===== config.mk =====
export PLATFORM = ihp-sg13g2
export DESIGN_NAME = memc_port_arbiter
export DESIGN_NICKNAME = d
export VERILOG_FILES = /design/src/rtl/memc_arb_pkg.sv /design/src/rtl/memc_rr_pick.sv /design/src/rtl/memc_port_arbiter.sv
export SDC_FILE = /design/constraint.sdc
export NUM_CORES = 1
export LEC_CHECK = 0
export BUFFER_PORTS_ARGS = -buffer_cell sg13g2_buf_2
export CAP_MARGIN = 15
export CORE_AREA = 20 20 475 478
export CTS_BUF_LIST = sg13g2_buf_4
export CTS_CLUSTER_DIAMETER = 80
export DETAILED_ROUTE_END_ITERATION = 8
export DIE_AREA = 0 0 495 498
export GPL_TIMING_DRIVEN = 0
export PLACE_DENSITY = 0.43
export SETUP_SLACK_MARGIN = 0.15
export SLEW_MARGIN = 10
export SYNTH_ARGS = -nofsm -noshare
export SYNTH_HDL_FRONTEND = slang
export SYNTH_SLANG_ARGS = --single-unit

===== constraint.sdc =====
create_clock -name clk -period 6.6 [get_ports clk]
set_input_delay 0.66 -clock clk [delete_from_list [all_inputs] [get_ports clk]]
set_output_delay 0.66 -clock clk [all_outputs]
set_load 0.01 [all_outputs]

===== src/rtl/memc_arb_pkg.sv =====
// Shared defaults and FSM state type for the matrix-C memory port arbiter.
package memc_arb_pkg;

    localparam int ADDR_W_DEF = 11;
    localparam int DATA_W_DEF = 256;
    localparam int LEN_W_DEF  = 4;

    // IDLE: memory port quiet. BURST: a beat is presented on the memory port.
    typedef enum logic {
        ST_IDLE  = 1'b0,
        ST_BURST = 1'b1
    } arb_state_e;

endpackage


===== src/rtl/memc_rr_pick.sv =====
// Two-way round-robin pick. last_i names the requester granted most
// recently; under contention the other one wins, a lone requester always wins.
module memc_rr_pick (
    input  logic [1:0] req_i,
    input  logic       last_i,
    output logic [1:0] grant_o,
    output logic       idx_o
);

    // Combinational winner selection
    always_comb begin
        grant_o = 2'b00;
        idx_o   = 1'b0;
        case (req_i)
            2'b01:   idx_o = 1'b0;
            2'b10:   idx_o = 1'b1;
            2'b11:   idx_o = ~last_i;
            default: idx_o = 1'b0;
        endcase
        if (req_i != 2'b00) begin
            grant_o = idx_o ? 2'b10 : 2'b01;
        end
    end

endmodule


===== src/rtl/memc_port_arbiter.sv =====
// Two-requester burst arbiter for the 256-bit matrix-C memory port.
// Optional feature macro MEMC_ARB_STATS_EN adds per-requester beat counters
// (stat_clear, stat_beats0, stat_beats1).
//
// Handshake: a command moves when cmd_valid[i] && cmd_ready[i] in the same
// cycle; cmd_ready is only offered in IDLE or the last-beat cycle of a burst
// and never depends on the requester holding cmd_valid beyond that cycle.
// Write data moves when wdata_ready[i] is high: the requester must present
// beat k in the k-th cycle of the burst starting at the acceptance cycle.
module memc_port_arbiter
    import memc_arb_pkg::*;
#(
    parameter  int ADDR_W = ADDR_W_DEF,
    parameter  int DATA_W = DATA_W_DEF,
    parameter  int LEN_W  = LEN_W_DEF,
    localparam int BE_W   = DATA_W / 8
) (
    input  logic                   clk,
    input  logic                   reset,
`ifdef MEMC_ARB_STATS_EN
    input  logic                   stat_clear,
    output logic [31:0]            stat_beats0,
    output logic [31:0]            stat_beats1,
`endif
    input  logic [1:0]             cmd_valid,
    output logic [1:0]             cmd_ready,
    input  logic [1:0]             cmd_write,
    input  logic [1:0][ADDR_W-1:0] cmd_addr,
    input  logic [1:0][LEN_W-1:0]  cmd_len,
    input  logic [1:0][DATA_W-1:0] wdata,
    input  logic [1:0][BE_W-1:0]   wbe,
    output logic [1:0]             wdata_ready,
    output logic [DATA_W-1:0]      rdata,
    output logic [1:0]             rvalid,
    output logic [ADDR_W-1:0]      mem_address,
    output logic                   mem_chipselect,
    output logic                   mem_write,
    output logic [DATA_W-1:0]      mem_writedata,
    output logic [BE_W-1:0]        mem_byteenable,
    output logic                   mem_clken,
    input  logic [DATA_W-1:0]      mem_readdata,
    output arb_state_e             dbg_state
);

    arb_state_e        state_q, state_d;
    logic              owner_q, owner_d;
    logic              write_q, write_d;
    logic [ADDR_W-1:0] addr_q, addr_d;
    logic [LEN_W-1:0]  pend_q, pend_d;
    logic              last_q, last_d;

    logic [ADDR_W-1:0] mem_address_q;
    logic              mem_cs_q;
    logic              mem_write_q;
    logic [DATA_W-1:0] mem_wdata_q;
    logic [BE_W-1:0]   mem_be_q;
    logic              mem_clken_q;
    logic              mem_owner_q;
    logic [1:0]        rvalid_q;

    logic [1:0]        pick_gnt;
    logic              pick_idx;
    logic              can_accept;
    logic              accept;
    logic              beat_go;
    logic              beat_owner;
    logic              beat_write;
    logic [ADDR_W-1:0] beat_addr;

    memc_rr_pick u_pick (
        .req_i   (cmd_valid),
        .last_i  (last_q),
        .grant_o (pick_gnt),
        .idx_o   (pick_idx)
    );

    // FSM and burst bookkeeping registers
    always_ff @(posedge clk or posedge reset) begin
        if (reset) begin
            state_q <= ST_IDLE;
            owner_q <= 1'b0;
            write_q <= 1'b0;
            addr_q  <= '0;
            pend_q  <= '0;
            last_q  <= 1'b1;   // requester 0 wins the first contention
        end else begin
            state_q <= state_d;
            owner_q <= owner_d;
            write_q <= write_d;
            addr_q  <= addr_d;
            pend_q  <= pend_d;
            last_q  <= last_d;
        end
    end

    // Next state, acceptance and the beat to register onto the memory port.
    // mem_clken_q doubles as "out of reset for one edge", holding off accepts.
    always_comb begin
        state_d     = state_q;
        owner_d     = owner_q;
        write_d     = write_q;
        addr_d      = addr_q;
        pend_d      = pend_q;
        last_d      = last_q;
        beat_go     = 1'b0;
        beat_owner  = owner_q;
        beat_write  = write_q;
        beat_addr   = addr_q;
        wdata_ready = 2'b00;

        can_accept = mem_clken_q && ((state_q == ST_IDLE) || (pend_q == '0));
        cmd_ready  = can_accept ? pick_gnt : 2'b00;
        accept     = can_accept && (pick_gnt != 2'b00);

        if (accept) begin
            beat_go    = 1'b1;
            beat_owner = pick_idx;
            beat_write = cmd_write[pick_idx];
            beat_addr  = cmd_addr[pick_idx];
            state_d    = ST_BURST;
            owner_d    = pick_idx;
            write_d    = cmd_write[pick_idx];
            addr_d     = cmd_addr[pick_idx] + ADDR_W'(1);
            pend_d     = cmd_len[pick_idx];
            last_d     = pick_idx;
        end else if (state_q == ST_BURST) begin
            if (pend_q != '0) begin
                beat_go = 1'b1;
                addr_d  = addr_q + ADDR_W'(1);
                pend_d  = pend_q - LEN_W'(1);
            end else begin
                state_d = ST_IDLE;
            end
        end

        if (beat_go && beat_write) begin
            wdata_ready[beat_owner] = 1'b1;
        end
    end

    // Registered memory port and read-return valid pipeline
    always_ff @(posedge clk or posedge reset) begin
        if (reset) begin
            mem_address_q <= '0;
            mem_cs_q      <= 1'b0;
            mem_write_q   <= 1'b0;
            mem_wdata_q   <= '0;
            mem_be_q      <= '0;
            mem_clken_q   <= 1'b0;
            mem_owner_q   <= 1'b0;
            rvalid_q      <= 2'b00;
        end else begin
            mem_clken_q <= 1'b1;
            rvalid_q    <= 2'b00;
            if (mem_cs_q && !mem_write_q) begin
                rvalid_q <= mem_owner_q ? 2'b10 : 2'b01;
            end
            if (beat_go) begin
                mem_cs_q      <= 1'b1;
                mem_write_q   <= beat_write;
                mem_address_q <= beat_addr;
                mem_owner_q   <= beat_owner;
                if (beat_write) begin
                    mem_wdata_q <= wdata[beat_owner];
                    mem_be_q    <= wbe[beat_owner];
                end else begin
                    mem_be_q    <= '1;
                end
            end else begin
                mem_cs_q    <= 1'b0;
                mem_write_q <= 1'b0;
            end
        end
    end

`ifdef MEMC_ARB_STATS_EN
    logic [31:0] stat_beats0_q;
    logic [31:0] stat_beats1_q;

    // Saturating per-requester beat counters; clear beats a same-cycle beat
    always_ff @(posedge clk or posedge reset) begin
        if (reset) begin
            stat_beats0_q <= '0;
            stat_beats1_q <= '0;
        end else if (stat_clear) begin
            stat_beats0_q <= '0;
            stat_beats1_q <= '0;
        end else begin
            if (mem_cs_q && !mem_owner_q && (stat_beats0_q != '1)) begin
                stat_beats0_q <= stat_beats0_q + 32'd1;
            end
            if (mem_cs_q && mem_owner_q && (stat_beats1_q != '1)) begin
                stat_beats1_q <= stat_beats1_q + 32'd1;
            end
        end
    end

    assign stat_beats0 = stat_beats0_q;
    assign stat_beats1 = stat_beats1_q;
`endif

    assign mem_address    = mem_address_q;
    assign mem_chipselect = mem_cs_q;
    assign mem_write      = mem_write_q;
    assign mem_writedata  = mem_wdata_q;
    assign mem_byteenable = mem_be_q;
    assign mem_clken      = mem_clken_q;
    assign rvalid         = rvalid_q;
    assign rdata          = mem_readdata;
    assign dbg_state      = state_q;

endmodule


==> run metrics, run 1 <==
Commonest cells post-synth 518 x mux2_1, 323 x dfrbpq_1, 265 x buf_1; Routability Congestion 0.678; GRT Total Usage 0.0893; FF-to-FF Start mem_clken; Worst Path Required 5.94 ns; post-synth top area share 0.504; Max stage delay cell, worst path buf_1; worst-path cell chain buf_2 > o21ai_1 > a21o_1 > buf_8 > buf_1 > a21oi_2 > buf_4 > inv_8 > buf_8 > buf_1 > buf_8 > buf_1 > nor2_1 > buf_2; CP max FO 8; unique cell type count in the Yosys netlist 32; register area share after synthesis 0.504; initial antenna violation count 51; Mapped Cells 1482; detailed-placement wirelength estimate 161000 µm; well tap count 0; maximum VDD drop 2.89 mV; H-tree depth 3; Inserted Clock Buffers 58; clock buffer depth 3; Metal3 WL 89500 µm; top cells by area, synth dfrbpq_1 50%, mux2_1 30%, buf_1 6.1%; Syn Std Cell Area 31400 µm²; Final Cycle Share 0.507; Rows 120; WL Metal4 3510 µm; vias in the first global route 18375; DR iter-0 viols 646; CP startpoint cmd_valid[1]; max-fanout violation count 0; Horiz. Die Dim 495 µm; setup violators final 0; CTS tree done; Hold Crit Class reg2reg; leakage power 10400 nW; first-pass GRT wire length 221000 µm; Nets 3725; CP Data Arrival Time 2.69 ns; Cell Area, Placed 43100 µm²; worst skew pair latency 0.54 ns; residual DRC count 0; final max-slew violation count 0; GR Overflow Total 0; Sink Count 323; fin util 0.215; unrepaired setup endpoints after global routing false; #FFs+latches synth 323; synthesis warning total 1; largest net degree at the start of global routing 9; Achievable Freq 0.299 GHz; Post-Layout Cell Count 2885; Root Driver buf_4; chip height 498 µm; Power Total 9.95 mW; Fillers 14612; count of input and output buffers 1176; worst path bufs/invs 10; I/O pin count 1433; post-place setup slack 2.92 ns; CTS-repair resized insts 0; CP Capture Type output pin; max-cap viol count 0; fin area 44300 µm²; Pwr Density 225 nW/µm²; Setup crit start kind input pin; Syn Area/Cell 21.2 µm²; family with the most delay on the worst path buffers and inverters; clock transition at the registers of the reported paths 0.06 ns; total wire length 178000 µm; First-pass DRT Iterations 5; kind of critical path in2out; Layout area overhead 40.9%; Max stage delay on crit path 0.26 ns; Final Skew 0.0625 ns; final hold slack 0.291 ns; hold path startpoint addr_q[2]; TNS Setup 0 ns; Final Hold Fails 0; Routed WL per cell 61.6 µm; Hold-fix buffers, CTS 0; Initial Util 0.152; via density per instance 5.72; post-synthesis cell type with the largest combined area dfrbpq_1; syn_nets 2350; Core ar. 206000 µm²; status finished clean; DR vias 16499; final worst slack 3.25 ns; Placed Instances 2797; DIE AREA 247000 µm²; final worst path period need 3.35 ns; Post-CTS Repair Setup Buffers 0; Worst-Margin Slew 0.589 ns; post-route ant nets 0; relative slew slack 0.765; share of cells above drive strength 1 0.465; Synth Flop Type dfrbpq_1; DRT Metal2 WL 81600 µm; count leader, synth mux2_1
[cell usage in the layout, fill, tap and decap left out, drive strengths merged, types with 16 or more instances in the layout]
cell type  synthesis  final
a21oi             21     21
a22oi             49     49
buf              345   1725
dfrbpq           323    323
inv               45     64
mux2             518    518
nand2             19     19
nand2b            33     33
nand3             16     16
nor2              19     19
o21ai             46     46
[kinds of logic (layout without fill, tap and decap cells)]
group / count (synthesis) / after routing / share of synthesized area
buffers and inverters: 390 / 1789 / 0.120
other: 1 / 5 / 0.000231
and+or+nand+nor: 115 / 115 / 0.0325
muxes: 518 / 518 / 0.299
AOI/OAI and AO/OA: 126 / 126 / 0.0407
xor gates and xnor gates: 9 / 9 / 0.00416
DFF: 323 / 323 / 0.504
[per-layer routing]
| metal | GRT usage | part of all wire |
|---|---|---|
| Metal5 | 0.00547 | 0.017 |
| Metal4 | 0.00248 | 0.020 |
| Metal3 | 0.165 | 0.50 |
| Metal2 | 0.185 | 0.46 |
[state kept, by name (all words and copies together), names as in the netlist, 2 cells and up]
signal	count
mem_writedata	256
pend_q	4
rvalid	2
mem_byteenable	32
addr_q	11
mem_address	11
[worst register-to-register path, stage by stage (launching register included)]
cell and delay (ns):
dfrbpq_1 0.24, o21ai_1 0.15, a21o_1 0.15, buf_8 0.08
buf_1 0.21, a21oi_2 0.12, or2_2 0.17, inv_1 0.06
buf_8 0.10, buf_1 0.26, buf_8 0.17, buf_1 0.46
buf_8 0.22, buf_1 0.25, mux2_1 0.23
[layout make-up]
class	instances	area, µm²	area share
Clock buffer	65	943	0.0213
Timing Repair Buffer	1315	11700	0.264
Tie cell	1	7.26	0.000164
Sequential cell	323	15800	0.357
Antenna cell	4	21.8	0.000492
Inverter	45	259	0.00586
Multi-Input combinational cell	768	11800	0.267
Clock inverter	19	218	0.00492
Buffer	345	3490	0.0789
[path summary, 6_finish.rpt]
kind / to / slack (ns) / depth (start not counted)
max in group asynchronous: mem_writedata[253] / 4.79 / 7
min in group asynchronous: mem_writedata[42] / 0.90 / 4
worst max-delay path: wdata_ready[0] / 3.25 / 14
worst max register to register: mem_writedata[137] / 3.56 / 14
worst min-delay path: addr_q[2] / 0.29 / 2
worst min register to register: addr_q[2] / 0.29 / 2
[power by group]
part           internal, mW  switching (mW)
sequential             3.97           0.326
combinational          2.51            2.16
clock                 0.393           0.574
total                  6.88            3.06
(Power assumes the default switching activity.)
==> run 2, diff against run 1 <==
- clock period: 6.6 -> 2.9 ns (I/O delays scaled with it)
==> run 2 against run 1 <==
Flip-flop and latch count unchanged. Critical path type is now reg2reg. Cell area increased by 9.4%. Non-clock buffer count increased by 265. Via count increased by 7.4%. Count of clock-buffer cells in the layout decreased by 8. Core utilization increased by 2.0 points. Worst hold slack got worse by 0.22 ns.
==> run metrics, run 2 (synthesized netlist as in run 1, its figures left out) <==
Pwr Density 474 nW/µm² (+110%); GR Overflow Total 0 (unchanged); kind of critical path reg2reg; CP max FO 8 (unchanged); Root Driver buf_4; fin util 0.235 (+0.0202); Hold Crit Class in2reg; Final Hold Fails 0 (unchanged); area of the multi-input gates 11800 µm² (unchanged); final worst slack 0.320 ns (-2.93 ns); residual DRC count 0 (unchanged); register area 15800 µm² (unchanged); Post-CTS Repair Setup Buffers 0 (unchanged); via density per instance 5.64 (-1.4%); Horiz. Die Dim 495 µm (unchanged); Inserted Clock Buffers 57 (-1.7%); setup violators final 0 (unchanged); detailed-placement wirelength estimate 161000 µm (+0.57%); most frequent cells in the layout 1201 x buf_2, 518 x mux2_1, 399 x buf_1, 323 x dfrbpq_1, 264 x dlygate4sd3_1; Fillers 14310 (-2.1%); maximum VDD drop 10.4 mV (+260%); Final Cycle Share 0.890; First-pass DRT Iterations 4 (-1); vias in the first global route 18913 (+2.9%); Worst Path Required 3.29 ns (-2.65 ns); well tap count 0 (unchanged); status finished clean; DR vias 17719 (+7.4%); worst skew pair latency 0.50 ns (-0.04 ns); Cell Area, Placed 43100 µm² (about the same); Nets 3989 (+7.1%); initial antenna violation count 65 (+27%); post-route ant nets 0 (unchanged); Worst-Margin Slew 0.493 ns (-0.0963 ns); I/O pin count 1433 (unchanged); Final Skew 0.0407 ns (-0.0218 ns); Largest register FFs 256 (unchanged); clock buffer depth 3 (unchanged); Setup crit start kind flip-flop; CP Capture Type flip-flop; relative slew slack 0.803 (+0.0384); H-tree depth 3 (unchanged); Routability Congestion 0.695 (+2.5%); CP Data Arrival Time 2.97 ns (+0.28 ns); Achievable Freq 0.388 GHz; fin area 48400 µm² (+9.4%); share of cells above drive strength 1 0.427 (-0.0388); Rows 120 (unchanged); post-place setup slack -0.331 ns (-3.25 ns); most common cell after layout, fill and taps aside buf_2; DR iter-0 viols 807 (+25%); DIE AREA 247000 µm² (unchanged); TNS Setup 0 ns (unchanged); largest net degree at the start of global routing 9 (unchanged); leakage power 10200 nW (-1.6%); final max-slew violation count 0 (unchanged); CTS tree done; total wire length 181000 µm (+2.0%); max-cap viol count 0 (unchanged); unrepaired setup endpoints after global routing true; GRT Total Usage 0.0899 (+0.000592); chip height 498 µm (unchanged); Core ar. 206000 µm² (unchanged); Layout area overhead 54.2%; max-fanout violation count 0 (unchanged); final worst path period need 2.58 ns; first-pass GRT wire length 224000 µm (+1.1%); Routed WL per cell 57.7 µm (-6.3%); final hold slack 0.0697 ns (-0.221 ns); Initial Util 0.152 (unchanged); count of input and output buffers 1176 (unchanged); clock transition at the registers of the reported paths 0.06 ns (about the same); Sink Count 323 (unchanged)
## run 2: changes by cell type in the layout (fill, tap and decap cells not counted), sizes merged
cell	previous run	this run
antennanp	4	3
buf	1725	1718
dlygate4sd3	0	264
## run 2: worst max-delay path: stages (launching register included)
cell and delay (ns):
dfrbpq_1 0.20, buf_8 0.08, nor4_2 0.15, o21ai_1 0.09, buf_4 0.11, nor2b_2 0.17
a21oi_2 0.06, buf_4 0.12, inv_8 0.07, buf_16 0.09, buf_2 0.26, buf_8 0.15
buf_1 0.23, mux2_1 0.22, dlygate4sd3_1 0.38, mux2_1 0.11
## run 2: final cells by class
cell class              count  share of cell area
repair buffers           1580               0.331
flip-flops and latches    323               0.327
multi-input cells         768               0.244
plain buffers             345              0.0721
clock buffers              57              0.0171
inverters                  45             0.00547
clock inverters            19             0.00356
diodes                      3            0.000337
tie cells                   1            0.000150
## run 2: power breakdown
part / switching, mW / internal [mW]
Combinational: 4.93 / 6.21
Clock: 1.24 / 0.775
Sequential: 0.754 / 9.04
Total: 6.92 / 16.0
## run 2: what timing repair did
action                                  4_1_cts  5_1_grt
gates resized for setup                       5        2
endpoints found under the setup margin       65       17
endpoints found under the hold margin        54      122
hold buffers                                 96      168
## run 2: final timing paths
check	start	cells past startpoint	slack, ns	end
hold reg to reg	mem_owner_q	1	0.29	rvalid[0]
hold / removal	wdata[68]	3	0.07	mem_writedata[68]
min in group asynchronous	reset	5	0.71	mem_writedata[141]
max in group asynchronous	reset	7	1.25	mem_address[2]
setup reg to reg	pend_q[0]	15	0.32	mem_writedata[70]
setup / recovery	pend_q[0]	15	0.32	mem_writedata[70]
## run 2: metal layers
| metal | GRT usage | routed length [µm] | up-vias |
|---|---|---|---|
| Metal2 | 0.185 | 83600 | 8672 |
| Metal3 | 0.165 | 90100 | 445 |
| Metal4 | 0.00392 | 3780 | 140 |
| Metal5 | 0.00624 | 3700 | - |
| Metal1 | - | - | 8462 |
## run 2: metrics by stage
stage	instances	total power [mW]
6_report	3141	23.0
3_3_place_gp	2658	20.2
4_1_cts	2970	22.9
3_5_place_dp	2798	20.6
5_1_grt	3140	24.1
2_1_floorplan	1482	16.0
==> run 3, diff against run 2 <==
- CORE_AREA: 20 20 475 478 -> 20 20 471 474
- DIE_AREA: 0 0 495 498 -> 0 0 491 494
==> run 3 against run 2 <==
Register-to-register slack better by 0.04 ns. Die area is 1.6% lower. Cell count is 5.9% higher. Cell area is 6.2% higher. Worst hold slack worse by 0.0041 ns. Sequential power hardly changed. First-iteration DRC count is 13% lower. Total power is 1.8% higher. Fmax is 1.4% higher. Core utilization is 1.9 points higher. Critical path type unchanged.
==> run metrics, run 3 (synthesized netlist as in run 1, its figures left out) <==
Worst-Margin Slew 0.363 ns (-0.130 ns); status finished clean; Initial Util 0.155 (+0.00259); vias in the first global route 18549 (-1.9%); Inserted Clock Buffers 59 (+3.5%); worst skew pair latency 0.51 ns (about the same); CP Capture Type flip-flop; total wire length 168000 µm (-7.4%); Post-Layout Cell Count 3326 (+5.9%); Sink Count 323 (unchanged); leakage power 9880 nW (-3.3%); well tap count 0 (unchanged); I/O pin count 1433 (unchanged); Final Skew 0.0302 ns (-0.0105 ns); fin util 0.254 (+0.0188); share of cells above drive strength 1 0.409 (-0.0176); clock buffer depth 3 (unchanged); CP Data Arrival Time 2.92 ns (-0.05 ns); Horiz. Die Dim 491 µm (-0.81%); CTS tree done; chip height 494 µm (-0.80%); Achievable Freq 0.393 GHz (+1.4%); final max-slew violation count 0 (unchanged); max-cap viol count 0 (unchanged); TNS Setup 0 ns (unchanged); via density per instance 5.40 (-4.2%); CP max FO 8 (unchanged); Placed Instances 2799 (+0.036%); Post-CTS Repair Setup Buffers 0 (unchanged); maximum VDD drop 6.64 mV (-36%); kind of critical path reg2reg; Final Cycle Share 0.877 (-0.0127); largest net degree at the start of global routing 9 (unchanged); unrepaired setup endpoints after global routing true; Setup crit start kind flip-flop; H-tree depth 3 (unchanged); relative slew slack 0.855 (+0.0519); Fillers 13843 (-3.3%); max-fanout violation count 0 (unchanged); First-pass DRT Iterations 4 (unchanged); Root Driver buf_4; residual DRC count 0 (unchanged); final worst path period need 2.54 ns (-0.0368 ns); post-route ant nets 0 (unchanged); clock transition at the registers of the reported paths 0.06 ns (about the same); count of input and output buffers 1176 (unchanged); Final Hold Fails 0 (unchanged); Routability Congestion 0.696 (about the same); detailed-placement wirelength estimate 147000 µm (-9.0%); Layout area overhead 63.8%; initial antenna violation count 32 (-51%); DR iter-0 viols 703 (-13%); most common cell after layout, fill and taps aside buf_2; DIE AREA 243000 µm² (-1.6%); setup violators final 0 (unchanged); GR Overflow Total 0 (unchanged); GRT Total Usage 0.0836 (-0.00629); Largest register FFs 256 (unchanged); Worst Path Required 3.28 ns (about the same); most frequent cells in the layout 1204 x buf_2, 518 x mux2_1, 434 x dlygate4sd3_1, 393 x buf_1, 322 x dfrbpq_1; Pwr Density 454 nW/µm² (-4.1%); first-pass GRT wire length 208000 µm (-7.2%); Rows 119 (-0.83%); Routed WL per cell 50.4 µm (-13%); Hold Crit Class in2reg; Core ar. 203000 µm² (-1.7%); DR vias 17975 (+1.4%); Power Total 23.4 mW (+1.8%); Nets 4162 (+4.3%)
==> run 3: what timing repair did <==
action / CTS / global route
pin swaps: 1 / 1
endpoints found under the setup margin: 171 / 19
resized for setup: 10 / 10
endpoints found under the hold margin: 65 / 213
hold buffers: 95 / 339
==> run 3: final timing paths <==
| path | from | end | slack, ns | depth (start not counted) |
|---|---|---|---|---|
| max in group asynchronous | reset | mem_writedata[105] | 1.26 | 8 |
| hold reg to reg | addr_q[7] | addr_q[7] | 0.29 | 2 |
| setup reg to reg | pend_q[0] | mem_writedata[131] | 0.36 | 15 |
| min in group asynchronous | reset | mem_writedata[35] | 0.43 | 4 |
| hold / removal | cmd_len[4] | pend_q[0] | 0.07 | 3 |
| setup / recovery | pend_q[0] | mem_writedata[131] | 0.36 | 15 |
==> run 3: cell type report <==
type | instances | area (µm²) | area share
buffer | 345 | 3500 | 0.0681
tie | 1 | 7.26 | 0.000141
clock buffer | 65 | 943 | 0.0183
sequential | 323 | 15800 | 0.308
multi-input combinational | 768 | 11800 | 0.230
inverter | 45 | 265 | 0.00515
clock inverter | 24 | 229 | 0.00444
timing repair buffer | 1751 | 18800 | 0.366
antenna | 4 | 21.8 | 0.000423
==> run 3: critical path, cell delays in order, from the launching register on <==
cell and delay (ns):
dfrbpq_1 0.19, buf_8 0.08, nor4_2 0.14, o21ai_1 0.10
buf_4 0.11, nor2b_2 0.16, a21oi_2 0.10, buf_8 0.11
inv_8 0.07, buf_16 0.10, buf_4 0.19, buf_8 0.12
buf_1 0.21, mux2_1 0.21, dlygate4sd3_1 0.38, mux2_1 0.11
==> run 3: metrics by stage <==
step | hold slack, ns | area (µm²) | setup slack, ns
after detailed placement | 0.278 | 43100 | -0.562
final | 0.0656 | 51500 | 0.357
after floorplan | 0.243 | 31400 | 0.997
after global placement | 0.274 | 42100 | -0.469
after CTS | 0.000552 | 45900 | 0.164
after global routing | 0.00105 | 51400 | 0.145
==> run 3: metal layers <==
layer   GRT usage  vias up  wire [µm]
Metal3      0.153      420      82600
Metal1          -     8818          -
Metal5    0.00147        -        960
Metal4    0.00251       62       3720
Metal2      0.179     8675      80600
==> run 3: power by group <==
| part | total, mW | switching [mW] | internal [mW] |
|---|---|---|---|
| Combinational | 11.4 | 4.94 | 6.48 |
| Sequential | 9.77 | 0.729 | 9.04 |
| Clock | 2.18 | 1.28 | 0.891 |
| Total | 23.4 | 6.95 | 16.4 |
